File: src/rtl/cpu_oci_dtrace_packer_if.sv
// Item-in / word-out handshake bundle for the OCI DCT trace packer.
// The packer attaches through the slave modport. The trace source and memory writer use master.
interface cpu_oci_dtrace_packer_if;
  logic        item_valid;
  logic [1:0]  item_data;
  logic        item_ready;
  logic        out_valid;
  logic [35:0] out_data;
  logic        out_ready;

  modport master (
    output item_valid, item_data, out_ready,
    input  item_ready, out_valid, out_data
  );

  modport slave (
    input  item_valid, item_data, out_ready,
    output item_ready, out_valid, out_data
  );
endinterface

File: src/rtl/cpu_oci_dtrace_packer.sv
// OCI debug-compressed-trace packer: packs 2-bit items into 30-bit DCT words and sequences flush.
// Optional feature macro: OCI_DTRACE_DROP_CNT_EN (saturating dropped-item counter).
module cpu_oci_dtrace_packer #(
  parameter int MAX_ITEMS = 15
) (
  input  logic                      clk,
  input  logic                      reset_n,
  input  logic                      trc_on,
  input  logic                      flush_req,
  output logic                      flush_done,
  cpu_oci_dtrace_packer_if.slave    bus,
  output logic [29:0]               dct_buffer,
  output logic [3:0]                dct_count,
  output logic [15:0]               drop_cnt
);

  localparam logic [3:0] MAX_C  = 4'(MAX_ITEMS);
  localparam logic [3:0] LAST_C = 4'(MAX_ITEMS - 1);

  typedef enum logic [1:0] {S_IDLE, S_PACK, S_FLUSH} state_t;

  state_t      r_state;
  logic [29:0] r_buf;
  logic [3:0]  r_count;
  logic        r_out_valid;
  logic [35:0] r_out_data;
  logic        r_flush_done;
  logic        r_trc_d;

  logic        w_slot_free;
  logic        w_item_ready;
  logic        w_accept;
  logic        w_trc_fall;
  logic [29:0] w_ins;
  logic [29:0] w_buf_new;
  logic [3:0]  w_cnt_new;

  // A word slot is usable if empty or being drained on this very edge.
  assign w_slot_free  = !r_out_valid || bus.out_ready;
  assign w_item_ready = (r_state == S_PACK) && ((r_count < LAST_C) || w_slot_free);
  assign w_accept     = bus.item_valid && w_item_ready;
  assign w_trc_fall   = r_trc_d && !trc_on;
  assign w_ins        = {28'd0, bus.item_data} << {r_count, 1'b0};
  assign w_buf_new    = r_buf | w_ins;
  assign w_cnt_new    = r_count + 4'd1;

  assign bus.item_ready = w_item_ready;
  assign bus.out_valid  = r_out_valid;
  assign bus.out_data   = r_out_data;
  assign flush_done     = r_flush_done;
  assign dct_buffer     = r_buf;
  assign dct_count      = r_count;

  always_ff @(posedge clk or negedge reset_n) begin
    if (!reset_n) begin
      r_state      <= S_IDLE;
      r_buf        <= '0;
      r_count      <= '0;
      r_out_valid  <= 1'b0;
      r_out_data   <= '0;
      r_flush_done <= 1'b0;
      r_trc_d      <= 1'b0;
    end else begin
      r_trc_d      <= trc_on;
      r_flush_done <= 1'b0;
      // Drain first; a load below on the same edge overrides it with no bubble.
      if (r_out_valid && bus.out_ready)
        r_out_valid <= 1'b0;
      case (r_state)
        S_IDLE: begin
          if (flush_req)
            r_flush_done <= 1'b1;
          if (trc_on)
            r_state <= S_PACK;
        end
        S_PACK: begin
          if (w_accept) begin
            if (w_cnt_new == MAX_C) begin
              r_out_data  <= {2'b00, MAX_C, w_buf_new};
              r_out_valid <= 1'b1;
              r_buf       <= '0;
              r_count     <= '0;
            end else begin
              r_buf   <= w_buf_new;
              r_count <= w_cnt_new;
            end
          end
          if (flush_req || w_trc_fall)
            r_state <= S_FLUSH;
        end
        S_FLUSH: begin
          if ((r_count != 4'd0) && w_slot_free) begin
            r_out_data  <= {2'b00, r_count, r_buf};
            r_out_valid <= 1'b1;
            r_buf       <= '0;
            r_count     <= '0;
          end else if ((r_count == 4'd0) && !r_out_valid) begin
            r_flush_done <= 1'b1;
            r_state      <= trc_on ? S_PACK : S_IDLE;
          end
        end
        default: r_state <= S_IDLE;
      endcase
    end
  end

`ifdef OCI_DTRACE_DROP_CNT_EN
  logic [15:0] r_drop;

  always_ff @(posedge clk or negedge reset_n) begin
    if (!reset_n)
      r_drop <= '0;
    else if ((r_state != S_IDLE) && bus.item_valid && !w_item_ready && (r_drop != 16'hFFFF))
      r_drop <= r_drop + 16'd1;
  end

  assign drop_cnt = r_drop;
`else
  assign drop_cnt = '0;
`endif

endmodule

File: src/flat_wrapper.sv
// flat-port wrapper written by rule: the top's interface ports become plain ports
module cpu_oci_dtrace_packer_flat 
#(
  parameter int MAX_ITEMS = 15
)
  (clk, reset_n, trc_on, flush_req, flush_done, dct_buffer, dct_count, drop_cnt, bus_item_valid, bus_item_data, bus_out_ready, bus_item_ready, bus_out_valid, bus_out_data);
  cpu_oci_dtrace_packer_if bus_i ();
  input  logic clk;
  input  logic reset_n;
  input  logic trc_on;
  input  logic flush_req;
  output logic flush_done;
  output logic [29:0] dct_buffer;
  output logic [3:0] dct_count;
  output logic [15:0] drop_cnt;
  input wire logic [$bits(bus_i.item_valid)-1:0] bus_item_valid;
  input wire logic [$bits(bus_i.item_data)-1:0] bus_item_data;
  input wire logic [$bits(bus_i.out_ready)-1:0] bus_out_ready;
  output wire logic [$bits(bus_i.item_ready)-1:0] bus_item_ready;
  output wire logic [$bits(bus_i.out_valid)-1:0] bus_out_valid;
  output wire logic [$bits(bus_i.out_data)-1:0] bus_out_data;
  assign bus_i.item_valid = bus_item_valid;
  assign bus_i.item_data = bus_item_data;
  assign bus_i.out_ready = bus_out_ready;
  assign bus_item_ready = bus_i.item_ready;
  assign bus_out_valid = bus_i.out_valid;
  assign bus_out_data = bus_i.out_data;
  cpu_oci_dtrace_packer #(.MAX_ITEMS(MAX_ITEMS)) u_core (.clk(clk), .reset_n(reset_n), .trc_on(trc_on), .flush_req(flush_req), .flush_done(flush_done), .bus(bus_i), .dct_buffer(dct_buffer), .dct_count(dct_count), .drop_cnt(drop_cnt));
endmodule
File: config.mk
export PLATFORM = ihp-sg13g2
export DESIGN_NAME = cpu_oci_dtrace_packer_flat
export DESIGN_NICKNAME = d
export VERILOG_FILES = /design/src/rtl/cpu_oci_dtrace_packer_if.sv /design/src/rtl/cpu_oci_dtrace_packer.sv /design/src/flat_wrapper.sv
export SDC_FILE = /design/constraint.sdc
export NUM_CORES = 1
export LEC_CHECK = 0
export ABC_AREA = 1
export BUFFER_PORTS_ARGS = -buffer_cell sg13g2_buf_4
export CAP_MARGIN = 25
export CELL_PAD_IN_SITES_DETAIL_PLACEMENT = 2
export CELL_PAD_IN_SITES_GLOBAL_PLACEMENT = 2
export CORE_ASPECT_RATIO = 1.1
export CORE_UTILIZATION = 30
export CTS_BUF_LIST = sg13g2_buf_4
export CTS_CLUSTER_DIAMETER = 200
export DETAILED_ROUTE_END_ITERATION = 10
export PLACE_DENSITY_LB_ADDON = 0.25
export SLEW_MARGIN = 20
export SYNTH_ARGS = -nofsm -noshare
export SYNTH_HDL_FRONTEND = slang
export SYNTH_SLANG_ARGS = --single-unit
File: constraint.sdc
create_clock -name clk -period 2.35 [get_ports clk]
set_clock_uncertainty 0.05 [all_clocks]
set_input_delay 0.47 -clock clk [delete_from_list [all_inputs] [get_ports clk]]
set_output_delay 0.47 -clock clk [all_outputs]
set_load 0.02 [all_outputs]
File: ihp-sg13g2_excerpts/config.mk
# Some lines of ihp-sg13g2/config.mk
# A value set with ?= is a default, which the design's own settings replace.
export DONT_USE_CELLS += \
sg13g2_lgcp_1 \
sg13g2_sighold \
sg13g2_slgcp_1 \
sg13g2_dfrbp_2
export MIN_ROUTING_LAYER    ?= Metal2
export MAX_ROUTING_LAYER    ?= Metal5
File: ihp-sg13g2_excerpts/tech.lef
# Some lines of ihp-sg13g2/lef/sg13g2_tech.lef
LAYER Metal2
  TYPE ROUTING ;
  DIRECTION VERTICAL ;
  PITCH 0.48 ;
  WIDTH 0.20 ;
END Metal2
LAYER Metal3
  TYPE ROUTING ;
  DIRECTION HORIZONTAL ;
  PITCH 0.42 ;
  WIDTH 0.20 ;
END Metal3
LAYER Metal4
  TYPE ROUTING ;
  DIRECTION VERTICAL ;
  PITCH 0.48 ;
  WIDTH 0.20 ;
END Metal4
LAYER Metal5
  TYPE ROUTING ;
  DIRECTION HORIZONTAL ;
  PITCH 0.42 ;
  WIDTH 0.20 ;
END Metal5
# Some lines of ihp-sg13g2/lef/sg13g2_stdcell.lef
SITE CoreSite
  CLASS CORE ;
  SIZE 0.48 BY 3.78 ;
END CoreSite
File: ihp-sg13g2_excerpts/setRC.tcl
# Some lines of ihp-sg13g2/setRC.tcl
# Resistance in kohm and capacitance in pF, per um of wire. Final timing uses extracted values instead.
set_layer_rc -layer Metal2 -resistance 2.53519E-03 -capacitance 1.69121E-04
set_layer_rc -layer Metal3 -resistance 1.54329E-03 -capacitance 1.82832E-04
set_layer_rc -layer Metal4 -resistance 6.31424E-04 -capacitance 1.66454E-04
set_layer_rc -layer Metal5 -resistance 6.84051E-04 -capacitance 8.57431E-05
set_wire_rc -signal -resistance 2.07259E-03 -capacitance 1.73072E-04
set_wire_rc -clock -resistance 2.48603E-03 -capacitance 1.44812E-04
File: ihp-sg13g2_excerpts/cells.lib
/* Parts of the Liberty data used for synthesis and timing (excerpt, values as in the source).
   Cells: for some kinds of gate, the type with the most total area after synthesis of the first
   run. Some cells of the worst setup path after layout of the first run are included. Delay tables
   are given for some arcs of that path. Further tables are examples, with their first few index
   points only. Everything else is left out. */
/* ihp-sg13g2/lib/sg13g2_stdcell_typ_1p20V_25C.lib */
library (sg13g2_stdcell_typ_1p20V_25C) {
  delay_model : table_lookup;
  capacitive_load_unit (1,pf);
  leakage_power_unit : "1pW";
  time_unit : "1ns";
  voltage_unit : "1V";
  nom_temperature : 25;
  nom_voltage : 1.2;
  operating_conditions (sg13g2_stdcell_typ_1p20V_25C) {
    process : 1;
    temperature : 25;
    voltage : 1.2;
  }
  lu_table_template (TIMING_DELAY_7x7ds1) {
    variable_1 : input_net_transition;
    variable_2 : total_output_net_capacitance;
  }
  power_lut_template (passive_POWER_7x1ds1) {
    variable_1 : input_transition_time;
  }
  cell (sg13g2_dfrbpq_1) {
    area : 48.9888;
    cell_leakage_power : 510.516;
    pin (Q) {
      direction : "output";
      function : "IQ";
      timing () {
        related_pin : "CLK";
        timing_sense : non_unate;
        timing_type : rising_edge;
        cell_fall (TIMING_DELAY_7x7ds1) {
          index_1 ("0.0186, 0.0966, 0.174, 0.3294, 0.6408, 1.263, 2.5074");
          index_2 ("0.001, 0.0234, 0.039, 0.0648, 0.108, 0.18, 0.3");
          values ( \
            "0.154285, 0.209118, 0.243731, 0.300859, 0.396453, 0.555453, 0.820278", \
            "0.191894, 0.246853, 0.281603, 0.338701, 0.434144, 0.593605, 0.857955", \
            "0.217177, 0.272107, 0.306819, 0.363899, 0.459339, 0.618299, 0.883161", \
            "0.253708, 0.308658, 0.343414, 0.400468, 0.495945, 0.654813, 0.919667", \
            "0.304544, 0.359502, 0.394272, 0.451322, 0.546755, 0.705678, 0.97054", \
            "0.373717, 0.428682, 0.463415, 0.520528, 0.615938, 0.774976, 1.03977", \
            "0.460282, 0.51517, 0.549932, 0.607023, 0.702482, 0.861511, 1.12629" \
          );
        }
      }
    }
    pin (CLK) {
      direction : "input";
      capacitance : 0.00276968;
      internal_power () {
        rise_power (passive_POWER_7x1ds1) {
          index_1 ("0.0186, 0.0966, 0.174");
          values ( \
            "0.0110468, 0.0106605, 0.0106869" \
          );
        }
      }
    }
    pin (D) {
      direction : "input";
      capacitance : 0.00141962;
    }
    pin (RESET_B) {
      direction : "input";
      capacitance : 0.00508666;
    }
    ff (IQ,IQN) {
      clear : "RESET_B'";
      clocked_on : "CLK";
      next_state : "D";
    }
  }
  cell (sg13g2_nand2_1) {
    area : 7.2576;
    cell_leakage_power : 81.2456;
    pin (Y) {
      direction : "output";
      function : "!(A*B)";
      timing () {
        related_pin : "B";
        timing_sense : negative_unate;
        timing_type : combinational;
        cell_fall (TIMING_DELAY_7x7ds1) {
          index_1 ("0.0186, 0.0966, 0.174, 0.3294, 0.6408, 1.263, 2.5074");
          index_2 ("0.001, 0.0234, 0.039, 0.0648, 0.108, 0.18, 0.3");
          values ( \
            "0.0350609, 0.128175, 0.191859, 0.297118, 0.473446, 0.766725, 1.25585", \
            "0.0596944, 0.16506, 0.229528, 0.335047, 0.5114, 0.805367, 1.2942", \
            "0.0739712, 0.196359, 0.264002, 0.370969, 0.547623, 0.84148, 1.33094", \
            "0.0923331, 0.247586, 0.323694, 0.43819, 0.618674, 0.913244, 1.40263", \
            "0.116725, 0.327295, 0.421046, 0.55329, 0.750662, 1.05624, 1.54838", \
            "0.151386, 0.445147, 0.56843, 0.735453, 0.970356, 1.31214, 1.83084", \
            "0.202186, 0.606791, 0.781096, 1.00635, 1.30755, 1.72415, 2.31785" \
          );
        }
      }
    }
    pin (A) {
      direction : "input";
      capacitance : 0.00288593;
    }
    pin (B) {
      direction : "input";
      capacitance : 0.00297812;
    }
  }
  cell (sg13g2_nor2_1) {
    area : 7.2576;
    cell_leakage_power : 82.9235;
    pin (Y) {
      direction : "output";
      function : "!(A+B)";
    }
    pin (A) {
      direction : "input";
      capacitance : 0.00304068;
    }
    pin (B) {
      direction : "input";
      capacitance : 0.00291906;
    }
  }
  cell (sg13g2_o21ai_1) {
    area : 9.072;
    cell_leakage_power : 126.64;
    pin (Y) {
      direction : "output";
      function : "!((A1+A2)*B1)";
    }
    pin (A1) {
      direction : "input";
      capacitance : 0.00337155;
    }
    pin (A2) {
      direction : "input";
      capacitance : 0.0033406;
    }
    pin (B1) {
      direction : "input";
      capacitance : 0.00320963;
    }
  }
}
# ---- Yosys cells after proc, flatten, opt, wreduce, memory -nomap -nowiden
# Cells that the tools add are included.
dict set report totals {
  ram_bits 0
  mem_bits_ro 0
  out_inout_bits 89
  latchBits 0
  elab_cells 66
  ff_bits 75
  in_bits 8
  n_memories 0
}
dict set report classes {
  div 0
  multipliers 0
  shifts 1
  eq_ne 10
  n_addsub 1
  n_mux 27
  n_bitwise 1
  magnitude_cmp 1
  n_reduce_logical 18
}
# cell n
set op_table {}
lappend op_table {{2-to-1 mux 36 bit} 3}
lappend op_table {{2-to-1 mux 30 bit} 3}
lappend op_table {{case mux 36 bit (2 select lines)} 1}
lappend op_table {{case mux 30 bit (2 select lines)} 1}
lappend op_table {{OR 30 bit} 1}
lappend op_table {{<< shifter 2 x 5 -> 30 bit} 1}
lappend op_table {{2-to-1 mux 4 bit} 3}
lappend op_table {{2-to-1 mux 1 bit} 8}
lappend op_table {{2-to-1 mux 2 bit} 4}
lappend op_table {{inequality test 2 bit, second input constant} 4}
lappend op_table {{case mux 4 bit (2 select lines)} 1}
lappend op_table {{AND reduction 4 bit} 2}
lappend op_table {{logical AND 1 bit} 6}
lappend op_table {{inequality test 2 x 1 -> 1 bit, second input constant} 3}
lappend op_table {{case mux 2 bit (3 select lines)} 1}
lappend op_table {{adder 4 x 1 -> 4 bit, second input constant} 1}
lappend op_table {{equality test 4 bit, second input constant} 1}
lappend op_table {{logical NOT 4 bit} 1}
lappend op_table {{less-than comparator 4 bit, second input constant} 1}
lappend op_table {{case mux 1 bit (2 select lines)} 2}
lappend op_table {{nonzero test 4 bit} 1}
lappend op_table {{logical OR 1 bit} 3}
lappend op_table {{AND reduction 3 bit} 1}
lappend op_table {{equality test 2 x 1 -> 1 bit, second input constant} 1}
lappend op_table {{other kinds (4)} 5}

# ---- Depth between registers and ports, before layout
# Gate-level depths: netlist of the first run.
dict set report logic_depth {
  ltp_word 7
  mapped_depth 10
  depth_no_buf 8
}

# ---- Worst setup path after synthesis of the first run
# Ideal clock, no wire load.
dict set report synth_path {
  path_type {input port to output port}
  startpoint {input bus_out_ready}
  endpoint {output bus_item_ready}
  cell_stages 3
  setup_slack_ps 1093
  arrival_time_ps 737
  n_path_buf 0
  required_time_ps 1830
  path_cell_list {nor2b_1 -> nand2_1 -> and2_1}
}
dict set report synth_between {
  elab_chain_cells 3
}
# item line_no
set synth_rtl {}
lappend synth_rtl {{start: declaration} flat_wrapper.sv:18} ;# input wire logic [$bits(bus_i.out_ready)-1:0] bus_out_ready;
lappend synth_rtl {{logical OR 1 bit} cpu_oci_dtrace_packer.sv:39} ;# assign w_slot_free = !r_out_valid || bus.out_ready;
lappend synth_rtl {{logical OR 1 bit} cpu_oci_dtrace_packer.sv:40} ;# assign w_item_ready = (r_state == S_PACK) && ((r_count < LAST_C) || w_slot_free);
lappend synth_rtl {{logical AND 1 bit} cpu_oci_dtrace_packer.sv:40}
lappend synth_rtl {{end: declaration} flat_wrapper.sv:19} ;# output wire logic [$bits(bus_i.item_ready)-1:0] bus_item_ready;
# Every way passes these cells.

# ---- Worst setup path in the final report of the first run
dict set report layout_path {
  startpoint {register u_core.r_count[2] (netlist: u_core.dct_count[2])}
  endpoint {register u_core.r_out_data[1] (netlist: u_core.bus.out_data[1])}
}
dict set report layout_between {
  elab_chain_cells 6
  elab_cells_between_ends 17
  cone_classes {add/sub: 1; order compare: 1; eq/ne: 4; shift: 1; mux: 3; bitwise: 1; reduce/logical: 6}
}
# item line_no
set layout_rtl {}
lappend layout_rtl {{start: declaration} cpu_oci_dtrace_packer.sv:24} ;# logic [3:0] r_count;
lappend layout_rtl {{start signal: assignment} cpu_oci_dtrace_packer.sv:85} ;# r_count <= w_cnt_new;
lappend layout_rtl {{parallel branches: the longest is 6 deep, another holds adder 4 x 1 -> 4 bit} --}
lappend layout_rtl {{end signal: assignment} cpu_oci_dtrace_packer.sv:79} ;# r_out_data <= {2'b00, MAX_C, w_buf_new};
lappend layout_rtl {{end signal: assignment} cpu_oci_dtrace_packer.sv:93} ;# r_out_data <= {2'b00, r_count, r_buf};
lappend layout_rtl {{end: declaration} cpu_oci_dtrace_packer.sv:26} ;# logic [35:0] r_out_data;
# Several ways; the timed one is not identified. The select of a mux whose other input is x is not followed.
# A chain may end at the register's enable or synchronous reset.

# ---- Use of the excerpt's cells after synthesis of the first run
# cell_type n total_area_um2
set synth_cells_by_type {}
lappend synth_cells_by_type {dfrbpq_1 73 3576.2}
lappend synth_cells_by_type {nand2_1 148 1074.1}
lappend synth_cells_by_type {o21ai_1 41 372.0}
lappend synth_cells_by_type {nor2_1 44 319.3}
lappend synth_cells_by_type {{other types (19)} 195 1614.8}
lappend synth_cells_by_type {{all cells} 501 6956.4}

# ---- Slew, load and delay along the final worst setup path of the first run
# Extracted parasitics: loads include the wires, and delays are computed at the effective capacitance, not at the whole load.
dict set report layout_launch {
  path_type {flip-flop to flip-flop}
  launch_clock_arrival_ns 0.2988
}
# cell_type pins edges wire_delay_in_ns input_transition_ns load_pF cell_delay_ns
set layout_path_arcs {}
lappend layout_path_arcs {dfrbpq_1 {CLK -> Q} {rise -> fall} 0.0000 0.0485 0.0350 0.2493}
lappend layout_path_arcs {nor2_1 {A -> Y} {fall -> rise} 0.0002 0.1126 0.0318 0.2577}
lappend layout_path_arcs {nand2_2 {B -> Y} {rise -> fall} 0.0004 0.2738 0.0279 0.1711}
lappend layout_path_arcs {nand3b_1 {B -> Y} {fall -> rise} 0.0004 0.1247 0.0038 0.0733}
lappend layout_path_arcs {nand2_1 {B -> Y} {rise -> fall} 0.0000 0.0537 0.0218 0.1375}
lappend layout_path_arcs {buf_1 {A -> X} {fall -> fall} 0.0002 0.1387 0.0246 0.1562}
lappend layout_path_arcs {buf_1 {A -> X} {fall -> fall} 0.0002 0.0832 0.0209 0.1298}
lappend layout_path_arcs {buf_1 {A -> X} {fall -> fall} 0.0002 0.0734 0.0287 0.1435}
lappend layout_path_arcs {buf_1 {A -> X} {fall -> fall} 0.0002 0.0948 0.0344 0.1658}
lappend layout_path_arcs {nand3_1 {A -> Y} {fall -> rise} 0.0003 0.1121 0.0054 0.0687}
lappend layout_path_arcs {nand2_1 {B -> Y} {rise -> fall} 0.0000 0.0540 0.0024 0.0523}
dict set report layout_path_end {
  arrival_time_ns 1.9062
  required_time_ns 2.4800
  setup_slack_ns 0.5738
}

==> results.tsv, run 1 <==
metric	value	unit
dominant_cells_by_area_after_synthesis	sg13g2_dfrbpq_1, sg13g2_nand2_1, sg13g2_nand3_1	
drtAntennaViolNets	0	
worst_skew_pair_later_pin_latency	300	ps
drt-vias-per-instance	5.62	
switching_power	1800	uW
post_synth.cell_area_avg	13.9	um^2
timing.reg2reg.worst_path_depth	10	
cp_launch_point	u_core.dct_count[2]	
dieArea	35100	um^2
synth_seq_cells	73	
ir_drop	8700	uV
insertedDiodeCount	0	
dr_wl_metal3	7.84	mm
final_period_minus_worst_setup_slack	1780	ps
violations	fanout limit	
io_count	97	
numClockSinks	73	
synth_top_area_share	51.4	%
number_of_tapcells	0	
port_buffers	78	
finalCritPeriodShare	75.6	%
timing.critical_path.required	2480	ps
power.combinational.fraction	39.5	%
globalRouteTotalUtil	7.04	%
fin_util	37.8	%
number_of_max_slew_violations_in_the_final_report	0	
result_of_the_run	finished, violations left	
internal_power	3380	uW
pwr_density_cell	610	nW/um^2
finalPower	5170	uW
layout-drive-gt1-share	16.9	%
tightestPinTransition	325	ps
crit-reg2reg-launch	u_core.dct_count[2]	
metal4RoutedLength	81	um
netSwitchingFraction	34.7	%
fp-row-count	41	
critical_path_arrival	1910	ps
die_h	195	um
final_cell_mix	sg13g2_nand2_1, sg13g2_buf_4, sg13g2_dfrbpq_1, sg13g2_inv_1, sg13g2_nand3_1	
wl_per_cell	28.3	um
synth-warning-count	1	
ctsLongestPathBuffers	2	
timing.setup.critical_path_class	flop to flop	
finalHoldViolations	0	
crit_path_max_fanout	8	
hold_path.class	input pin to flop	
ctsHoldBuffers	0	
synth.lib_cells_used.distinct	23	
grt_pass1_vias	4085	
power_frac_clock	11.3	%
crit_end	u_core.bus.out_data[1]	
total_setup_buffers_inserted_after_cts	0	
timing.max_cap.violations	0	
achievable-frequency	563	MHz
antenna_found_initial	0	
drt-initial-drc-count	157	
globalplace.congestion	0.503	
cts-resized-gates	0	
finalNetCount	626	
first_pass_grt_wire_length	28.2	mm
remaining_drc_errors	0	
cp-end-kind	flop	
synthFlopType	sg13g2_dfrbpq_1	
std_cell_core_area	22400	um^2
nFillCells	1598	
setup_viol	0	
worst_setup_path_start_kind	flop	
grt-ovfl-total	0	
grt_max_degree	17	
htreeDepth	4	
postRouteWirelength	17.6	mm
via_count	3502	
floorplan.initialDensity	31.1	%
dr.pass1.iters	4	
syn2layout_area_growth	21.8	%
mappedNetlistArea	6960	um^2
seq_area_frac_synth	51.4	%
tritoncts.num_buffers	17	
path_clk_slew	50	ps
layout_commonest_cell	sg13g2_nand2_1	
dieWidth	180	um
slew_headroom	87.1	%
ff2ff_setup_slack	570	ps
cts_root_buffer	sg13g2_buf_4	
p_leak	0.886	uW
hpwlAfterDp	14.0	mm
hold_path_startpoint	trc_on	
power.sequential.fraction	49.1	%
number_of_max_fanout_violations_in_the_final_report	1	
wirelength_metal2	9.69	mm
final.setup.tns	0	ps
cts_tree	done	
synth_top_cell_by_area	sg13g2_dfrbpq_1	
postSynthCellCount	501	
rsz_0062_raised_after_global_routing	false	
reg_to_reg_critical_path_endpoint	u_core.bus.out_data[1]	
[state kept, by name, summed over array words and instances (netlist names)]
signal,flops
u_core.bus.out_valid,1
u_core.flush_done,1
u_core.r_state,2
u_core.bus.out_data,34
u_core.r_trc_d,1
u_core.dct_buffer,30
u_core.dct_count,4
[metrics by stage]
| stage | hold WS (ps) | cell area [um^2] | cells | setup slack, ps |
|---|---|---|---|---|
| finish | 219 | 8470 | 623 | 574 |
| global route | 161 | 8470 | 623 | 367 |
| CTS | 192 | 8470 | 623 | 580 |
| detailed placement | 233 | 8190 | 599 | 461 |
| global placement | 229 | 8190 | 599 | 554 |
| floorplan | 255 | 7080 | 518 | 1090 |
[worst min path at each step]
stage                             end  cells after the start
2_1_floorplan       u_core.flush_done                      3
4_1_cts                u_core.r_trc_d                      1
3_5_place_dp   u_core.bus.out_data[4]                      2
5_1_grt                u_core.r_trc_d                      1
3_3_place_gp   u_core.bus.out_data[5]                      2
6_report               u_core.r_trc_d                      1
[cells in the mapped netlist, types with 4 or more instances]
cell	instances
sg13g2_buf_2	8
sg13g2_nand3b_1	5
sg13g2_inv_1	48
sg13g2_nand2_1	148
sg13g2_a21oi_1	24
sg13g2_nor2_1	44
sg13g2_buf_4	7
sg13g2_nand3_1	53
sg13g2_o21ai_1	41
sg13g2_dfrbpq_1	73
sg13g2_nand2b_1	4
sg13g2_buf_1	28
[cell type report]
| type | count | area (um^2) | area share, % |
|---|---|---|---|
| tie cells | 18 | 131 | 1.54 |
| clock inverters | 7 | 38.1 | 0.450 |
| flip-flops and latches | 73 | 3580 | 42.2 |
| clock buffers | 17 | 247 | 2.91 |
| multi-input cells | 333 | 2710 | 32.0 |
| inverters | 51 | 287 | 3.38 |
| repair buffers | 124 | 1480 | 17.5 |
[logic make-up (layout without fill, tap and decap cells)]
family / count (synthesis) / after routing / share of synthesized area (%)
DFF: 73 / 73 / 51.4
buffers and inverters: 94 / 199 / 9.55
and+or+nand+nor: 266 / 266 / 30.1
xor gates and xnor gates: 1 / 1 / 0.209
AOI/OAI and AO/OA: 66 / 66 / 8.66
other: 1 / 18 / 0.104
[power by group through the flow]
stage	registers, uW	logic, uW	clock network [uW]
6_report	2540	2040	587
4_1_cts	2550	2090	608
3_3_place_gp	2560	2020	0
5_1_grt	2590	2290	657
2_1_floorplan	2740	961	0
3_5_place_dp	2570	2080	0
[critical path, cell delays in order, from the launching register on]
cell,delay (ps)
sg13g2_dfrbpq_1,250
sg13g2_nor2_1,260
sg13g2_nand2_2,170
sg13g2_nand3b_1,70
sg13g2_nand2_1,140
sg13g2_buf_1,160
sg13g2_buf_1,130
sg13g2_buf_1,140
sg13g2_buf_1,170
sg13g2_nand3_1,70
sg13g2_nand2_1,50
[metal layers]
| metal | global-route usage, % | share of wire [%] | vias to the layer above |
|---|---|---|---|
| Metal1 | - | - | 1849 |
| Metal2 | 17.6 | 55 | 1639 |
| Metal3 | 11.2 | 44 | 14 |
| Metal4 | 0.0759 | 0.46 | 0 |
| Metal5 | 0 | 0 | - |
No activity file was read; power rests on OpenSTA's default activity.
==> run 2: changes to the inputs <==
--- a/config.mk
+++ b/config.mk
@@ -5,7 +5,7 @@
 export SDC_FILE = /design/constraint.sdc
 export NUM_CORES = 1
 export LEC_CHECK = 0
-export ABC_AREA = 1
+export ABC_AREA = 0
 export BUFFER_PORTS_ARGS = -buffer_cell sg13g2_buf_4
 export CAP_MARGIN = 25
 export CELL_PAD_IN_SITES_DETAIL_PLACEMENT = 2
==> constraint.sdc (replaced) <==
create_clock -name clk -period 1.48 [get_ports clk]
set_clock_uncertainty 0.05 [all_clocks]
set_input_delay 0.296 -clock clk [delete_from_list [all_inputs] [get_ports clk]]
set_output_delay 0.296 -clock clk [all_outputs]
set_load 0.02 [all_outputs]
==> run 2 against run 1 <==
The flow still finishes with violations (fanout limit). Global-route usage is 1.0 points higher. Hold slack worse by 75 ps. Clock power is 57% higher. Critical endpoint is now bus_item_ready.
==> results.tsv, run 2 <==
metric	value	unit
globalplace.congestion	0.517	
grt-ovfl-total	0	
critical_path_arrival	1060	ps
dieArea	36400	um^2
htreeDepth	4	
dr.pass1.iters	5	
final_cell_mix	sg13g2_buf_4, sg13g2_nor2_1, sg13g2_buf_1, sg13g2_dfrbpq_1, sg13g2_nor3_1	
finalHoldViolations	0	
slew_headroom	82.7	%
fin_util	39.2	%
postSynthCellCount	473	
cts_tree	done	
fp-row-count	42	
seq_area_frac_synth	49.2	%
pwr_density_cell	1010	nW/um^2
finalPower	9280	uW
layout-drive-gt1-share	21.2	%
crit_path_max_fanout	8	
io_count	97	
synth-warning-count	1	
port_buffers	78	
finalNetCount	639	
violations	fanout limit	
mappedNetlistArea	7270	um^2
number_of_max_slew_violations_in_the_final_report	0	
achievable-frequency	709	MHz
synth_seq_cells	73	
p_leak	0.927	uW
tritoncts.num_buffers	17	
postRouteWirelength	21.6	mm
timing.setup.critical_path_class	flop to output pin	
hold_path.class	input pin to flop	
worst_skew_pair_later_pin_latency	300	ps
largest_register_ffs	34	
drt-vias-per-instance	6.35	
wl_per_cell	34.0	um
floorplan.initialDensity	31.0	%
ir_drop	8840	uV
cp-end-kind	output pin	
timing.max_cap.violations	0	
drt-initial-drc-count	234	
layout_commonest_cell	sg13g2_buf_4	
synth_top_cell_by_area	sg13g2_dfrbpq_1	
dieWidth	183	um
numClockSinks	73	
fin_worst_hold_slack	144	ps
synth_most_common_cell	sg13g2_nor2_1	
setup_viol	0	
post_synth.cell_area_avg	15.4	um^2
antenna_found_initial	0	
insertedDiodeCount	0	
drtAntennaViolNets	0	
tightestPinTransition	434	ps
timing.critical_path.required	1130	ps
synth.cells.most_frequent	sg13g2_nor2_1, sg13g2_dfrbpq_1, sg13g2_nor3_1	
final_period_minus_worst_setup_slack	1410	ps
synthFlopType	sg13g2_dfrbpq_1	
pre_cts_slack	-11.3	ps
globalRouteTotalUtil	8.07	%
synth_top_area_share	49.2	%
first_pass_grt_wire_length	32.7	mm
result_of_the_run	finished, violations left	
number_of_max_fanout_violations_in_the_final_report	1	
dominant_cells_by_area_after_synthesis	sg13g2_dfrbpq_1, sg13g2_nor2_1, sg13g2_nor3_1	
worst_setup_path_start_kind	flop	
cts_root_buffer	sg13g2_buf_4	
synth.lib_cells_used.distinct	28	
hpwlAfterDp	17.1	mm
final.setup.worst_slack	70.6	ps
grt_pass1_vias	4295	
die_h	198	um
finalCritPeriodShare	95.2	%
syn2layout_area_growth	26.6	%
grt_max_degree	17	
via_count	4036	
std_cell_core_area	23500	um^2
number_of_tapcells	0	
ctsLongestPathBuffers	2	
path_clk_slew	50	ps
remaining_drc_errors	0	
ff2ff_setup_slack	100	ps
[run 2: layout make-up]
| cell class | instances | area (um^2) |
|---|---|---|
| clock buffers | 17 | 247 |
| clock inverters | 7 | 38.1 |
| tie cells | 18 | 131 |
| fillers | 1605 | 14300 |
| multi-input cells | 306 | 2990 |
| flip-flops and latches | 73 | 3590 |
| repair buffers | 182 | 2040 |
| inverters | 33 | 180 |
[run 2: stage by stage]
step	std cells	area, um^2	TNS (ps)
floorplan	490	7400	0
detailed placement	600	8780	-11.3
CTS	627	9100	0
global route	636	9210	-27.0
finish	636	9210	0
global placement	600	8780	0
[run 2: kinds of logic after synthesis]
logic type / share of synthesized area, %
and+or+nand+nor: 25.3
DFF: 49.2
buffers and inverters: 9.90
AOI/OAI and AO/OA: 15.5
other: 0.0998
[run 2: critical path, cell delays in order (launching register included)]
cell and delay [ps]:
sg13g2_dfrbpq_2 240, sg13g2_buf_2 120, sg13g2_nand3_1 130, sg13g2_buf_2 120
sg13g2_and2_1 80, sg13g2_buf_4 90
[run 2: what timing repair did]
| action | 4_1_cts | 5_1_grt |
|---|---|---|
| endpoints found under the hold margin | 0 | 1 |
| gates resized for setup | 5 | 9 |
| setup buffers | 3 | 8 |
| setup endpoints to repair | 6 | 28 |
| pin swaps | 1 | 2 |
| hold buffers | 0 | 1 |
[run 2: metal layers]
metal | track usage (%) | wire [um] | vias to the layer above
Metal5 | 0 | 0 | -
Metal4 | 0 | 402 | 0
Metal3 | 12.0 | 9020 | 73
Metal2 | 21.2 | 12200 | 1920
Metal1 | - | - | 2043
[run 2: worst paths after layout]
path / from / endpoint / cells after the start
worst max-delay path: u_core.dct_count[1] / bus_item_ready / 5
worst min-delay path: flush_req / u_core.flush_done / 3
worst max register to register: u_core.r_state[1] / u_core.dct_buffer[25] / 6
worst min register to register: u_core.dct_buffer[29] / u_core.dct_buffer[29] / 2
max in group asynchronous: reset_n / u_core.dct_buffer[11] / 3
min in group asynchronous: reset_n / u_core.dct_buffer[1] / 1
[run 2: where the power goes]
group	switching, uW	internal [uW]
Sequential	441	3770
Clock	488	432
Combinational	2360	1790
Total	3290	6000
==> run 3: changes to the inputs <==
--- a/config.mk
+++ b/config.mk
@@ -15,7 +15,7 @@
 export CTS_BUF_LIST = sg13g2_buf_4
 export CTS_CLUSTER_DIAMETER = 200
 export DETAILED_ROUTE_END_ITERATION = 10
-export PLACE_DENSITY_LB_ADDON = 0.25
+export PLACE_DENSITY = 0.69
 export SLEW_MARGIN = 20
 export SYNTH_ARGS = -nofsm -noshare
 export SYNTH_HDL_FRONTEND = slang
==> constraint.sdc (replaced) <==
create_clock -name clk -period 1.7 [get_ports clk]
set_clock_uncertainty 0.05 [all_clocks]
set_input_delay 0.34 -clock clk [delete_from_list [all_inputs] [get_ports clk]]
set_output_delay 0.34 -clock clk [all_outputs]
set_load 0.02 [all_outputs]
==> run 3 against run 2 <==
Final area fell by 3.0%. Combinational power fell by 17%. Clock power fell by 13%. Final cell count fell by 3.9%. Highest routed layer unchanged. The run still ends with fanout limit unresolved. Flip-flop and latch count did not move. Clock-buffer cell count did not move. Largest cell class unchanged.
==> results.tsv, run 3 (synthesis gave the netlist of run 2 again) <==
metric	value	unit
fin_util	38.1	%
netSwitchingFraction	35.7	%
multi_input_comb_area	2970	um^2
drt-initial-drc-count	239	
numClockSinks	73	
finalCritPeriodShare	92.9	%
hpwlAfterDp	17.0	mm
number_of_max_slew_violations_in_the_final_report	0	
worst_setup_path_start_kind	flop	
fin_worst_hold_slack	93.8	ps
slew_headroom	82.4	%
internal_power	5120	uW
via_count	3994	
final.setup.tns	0	ps
die_h	198	um
switching_power	2840	uW
layout.area.seq	3580	um^2
tightestPinTransition	442	ps
syn2layout_area_growth	22.8	%
worst_skew_pair_later_pin_latency	290	ps
result_of_the_run	finished, violations left	
power.combinational.fraction	43.5	%
timing.critical_path.required	1800	ps
dieArea	36400	um^2
remaining_drc_errors	0	
dr_wl_metal3	9.12	mm
final_period_minus_worst_setup_slack	1580	ps
path_clk_slew	50	ps
power.sequential.fraction	46.5	%
globalplace.congestion	0.503	
finalNetCount	614	
drtAntennaViolNets	0	
globalRouteTotalUtil	8.02	%
floorplan.initialDensity	31.0	%
wirelength_metal2	11.7	mm
setup_viol	0	
cpMaxStageDelayCell	sg13g2_dfrbpq_1	
drt-vias-per-instance	6.54	
cts_tree	done	
wl_per_cell	34.9	um
dpl.cell_count	585	
hold_path.class	input pin to flop	
rsz_0062_raised_after_global_routing	false	
htreeDepth	4	
timing.setup.critical_path_class	flop to flop	
metal4RoutedLength	455	um
cp-end-kind	flop	
power_frac_clock	10.0	%
dr.pass1.iters	4	
p_leak	0.932	uW
final_cell_mix	sg13g2_buf_4, sg13g2_nor2_1, sg13g2_dfrbpq_1, sg13g2_buf_1, sg13g2_nor3_1	
cts_root_buffer	sg13g2_buf_4	
crit_path_max_fanout	8	
achievable-frequency	633	MHz
grt-ovfl-total	0	
layout-drive-gt1-share	18.8	%
critical_path_arrival	1680	ps
top_layer_reached_by_signal_wires	Metal4	
timing.critical_path.slowest_cell_delay	270	ps
dieWidth	183	um
port_buffers	78	
postRouteWirelength	21.3	mm
antenna_found_initial	0	
number_of_max_fanout_violations_in_the_final_report	1	
cp_cell_sequence	nor2b_1 -> and2_1 -> a21o_1 -> buf_4 -> buf_1 -> a221oi_1	
timing.max_cap.violations	0	
pwr_density_cell	891	nW/um^2
violations	fanout limit	
layout_commonest_cell	sg13g2_buf_4	
largest_register_ffs	34	
ctsLongestPathBuffers	2	
io_count	97	
grt_pass1_vias	4325	
std_cell_core_area	23500	um^2
tritoncts.num_buffers	17	
ir_drop	11100	uV
fp-row-count	42	
finalHoldViolations	0	
instances_no_fill	611	
grt_max_degree	17	
ctsHoldBuffers	0	
first_pass_grt_wire_length	32.6	mm
nFillCells	1642	
number_of_tapcells	0	
insertedDiodeCount	0	
[run 3: cell count changes in the layout (fill, tap and decap cells not counted), moves of 2 or more]
cell and delta:
sg13g2_buf_1 -11, sg13g2_buf_2 -10, sg13g2_dfrbpq_1 +3, sg13g2_dfrbpq_2 -3
sg13g2_buf_8 -2
[run 3: worst paths after layout]
path | from | end | slack [ps] | depth (start not counted)
worst max register to register | u_core.r_state[0] | u_core.bus.out_data[33] | 120 | 6
worst max-delay path | u_core.r_state[0] | u_core.bus.out_data[33] | 120 | 6
worst min-delay path | trc_on | u_core.r_trc_d | 90 | 1
min in group asynchronous | reset_n | u_core.dct_count[1] | 200 | 1
worst min register to register | u_core.dct_buffer[29] | u_core.dct_buffer[29] | 250 | 2
max in group asynchronous | reset_n | u_core.bus.out_data[12] | 900 | 3
[run 3: final cells by class]
class / instances / area share (%)
Sequential cell: 73 / 40.1
Multi-Input combinational cell: 306 / 33.2
Timing Repair Buffer: 157 / 20.0
Clock buffer: 17 / 2.76
Inverter: 33 / 2.01
Tie cell: 18 / 1.46
Clock inverter: 7 / 0.426
[run 3: stage by stage]
stage	instance area, um^2	worst slack (ps)	total power [uW]
6_report	8930	120	7960
5_1_grt	8930	13.2	8470
4_1_cts	8910	8.83	8010
3_5_place_dp	8630	126	7190
3_3_place_gp	8630	148	7070
2_1_floorplan	7400	434	5600
[run 3: worst max-delay path, delay by kind of cell (launching register included)]
kind	cells	cell delay, ps
and+or+nand+nor	2	420
buffers and inverters	2	330
DFF	1	270
AOI/OAI and AO/OA	2	370
[run 3: timing repair]
item	CTS	global route
resized for setup	0	4
endpoints found under the setup margin	0	12
setup buffers	0	2
[run 3: power by group through the flow]
stage                     clock network [uW]  logic, uW  registers [uW]
after CTS                                817       3480            3710
final                                    797       3460            3700
after detailed placement                   0       3450            3730
after global placement                     0       3360            3710
after global routing                     885       3800            3780
after floorplan                            0       1680            3910
[run 3: metal layers]
metal / track usage [%] / up-vias
Metal5: 0 / -
Metal4: 0 / 0
Metal3: 12.2 / 58
Metal2: 20.8 / 1962
Metal1: - / 1974
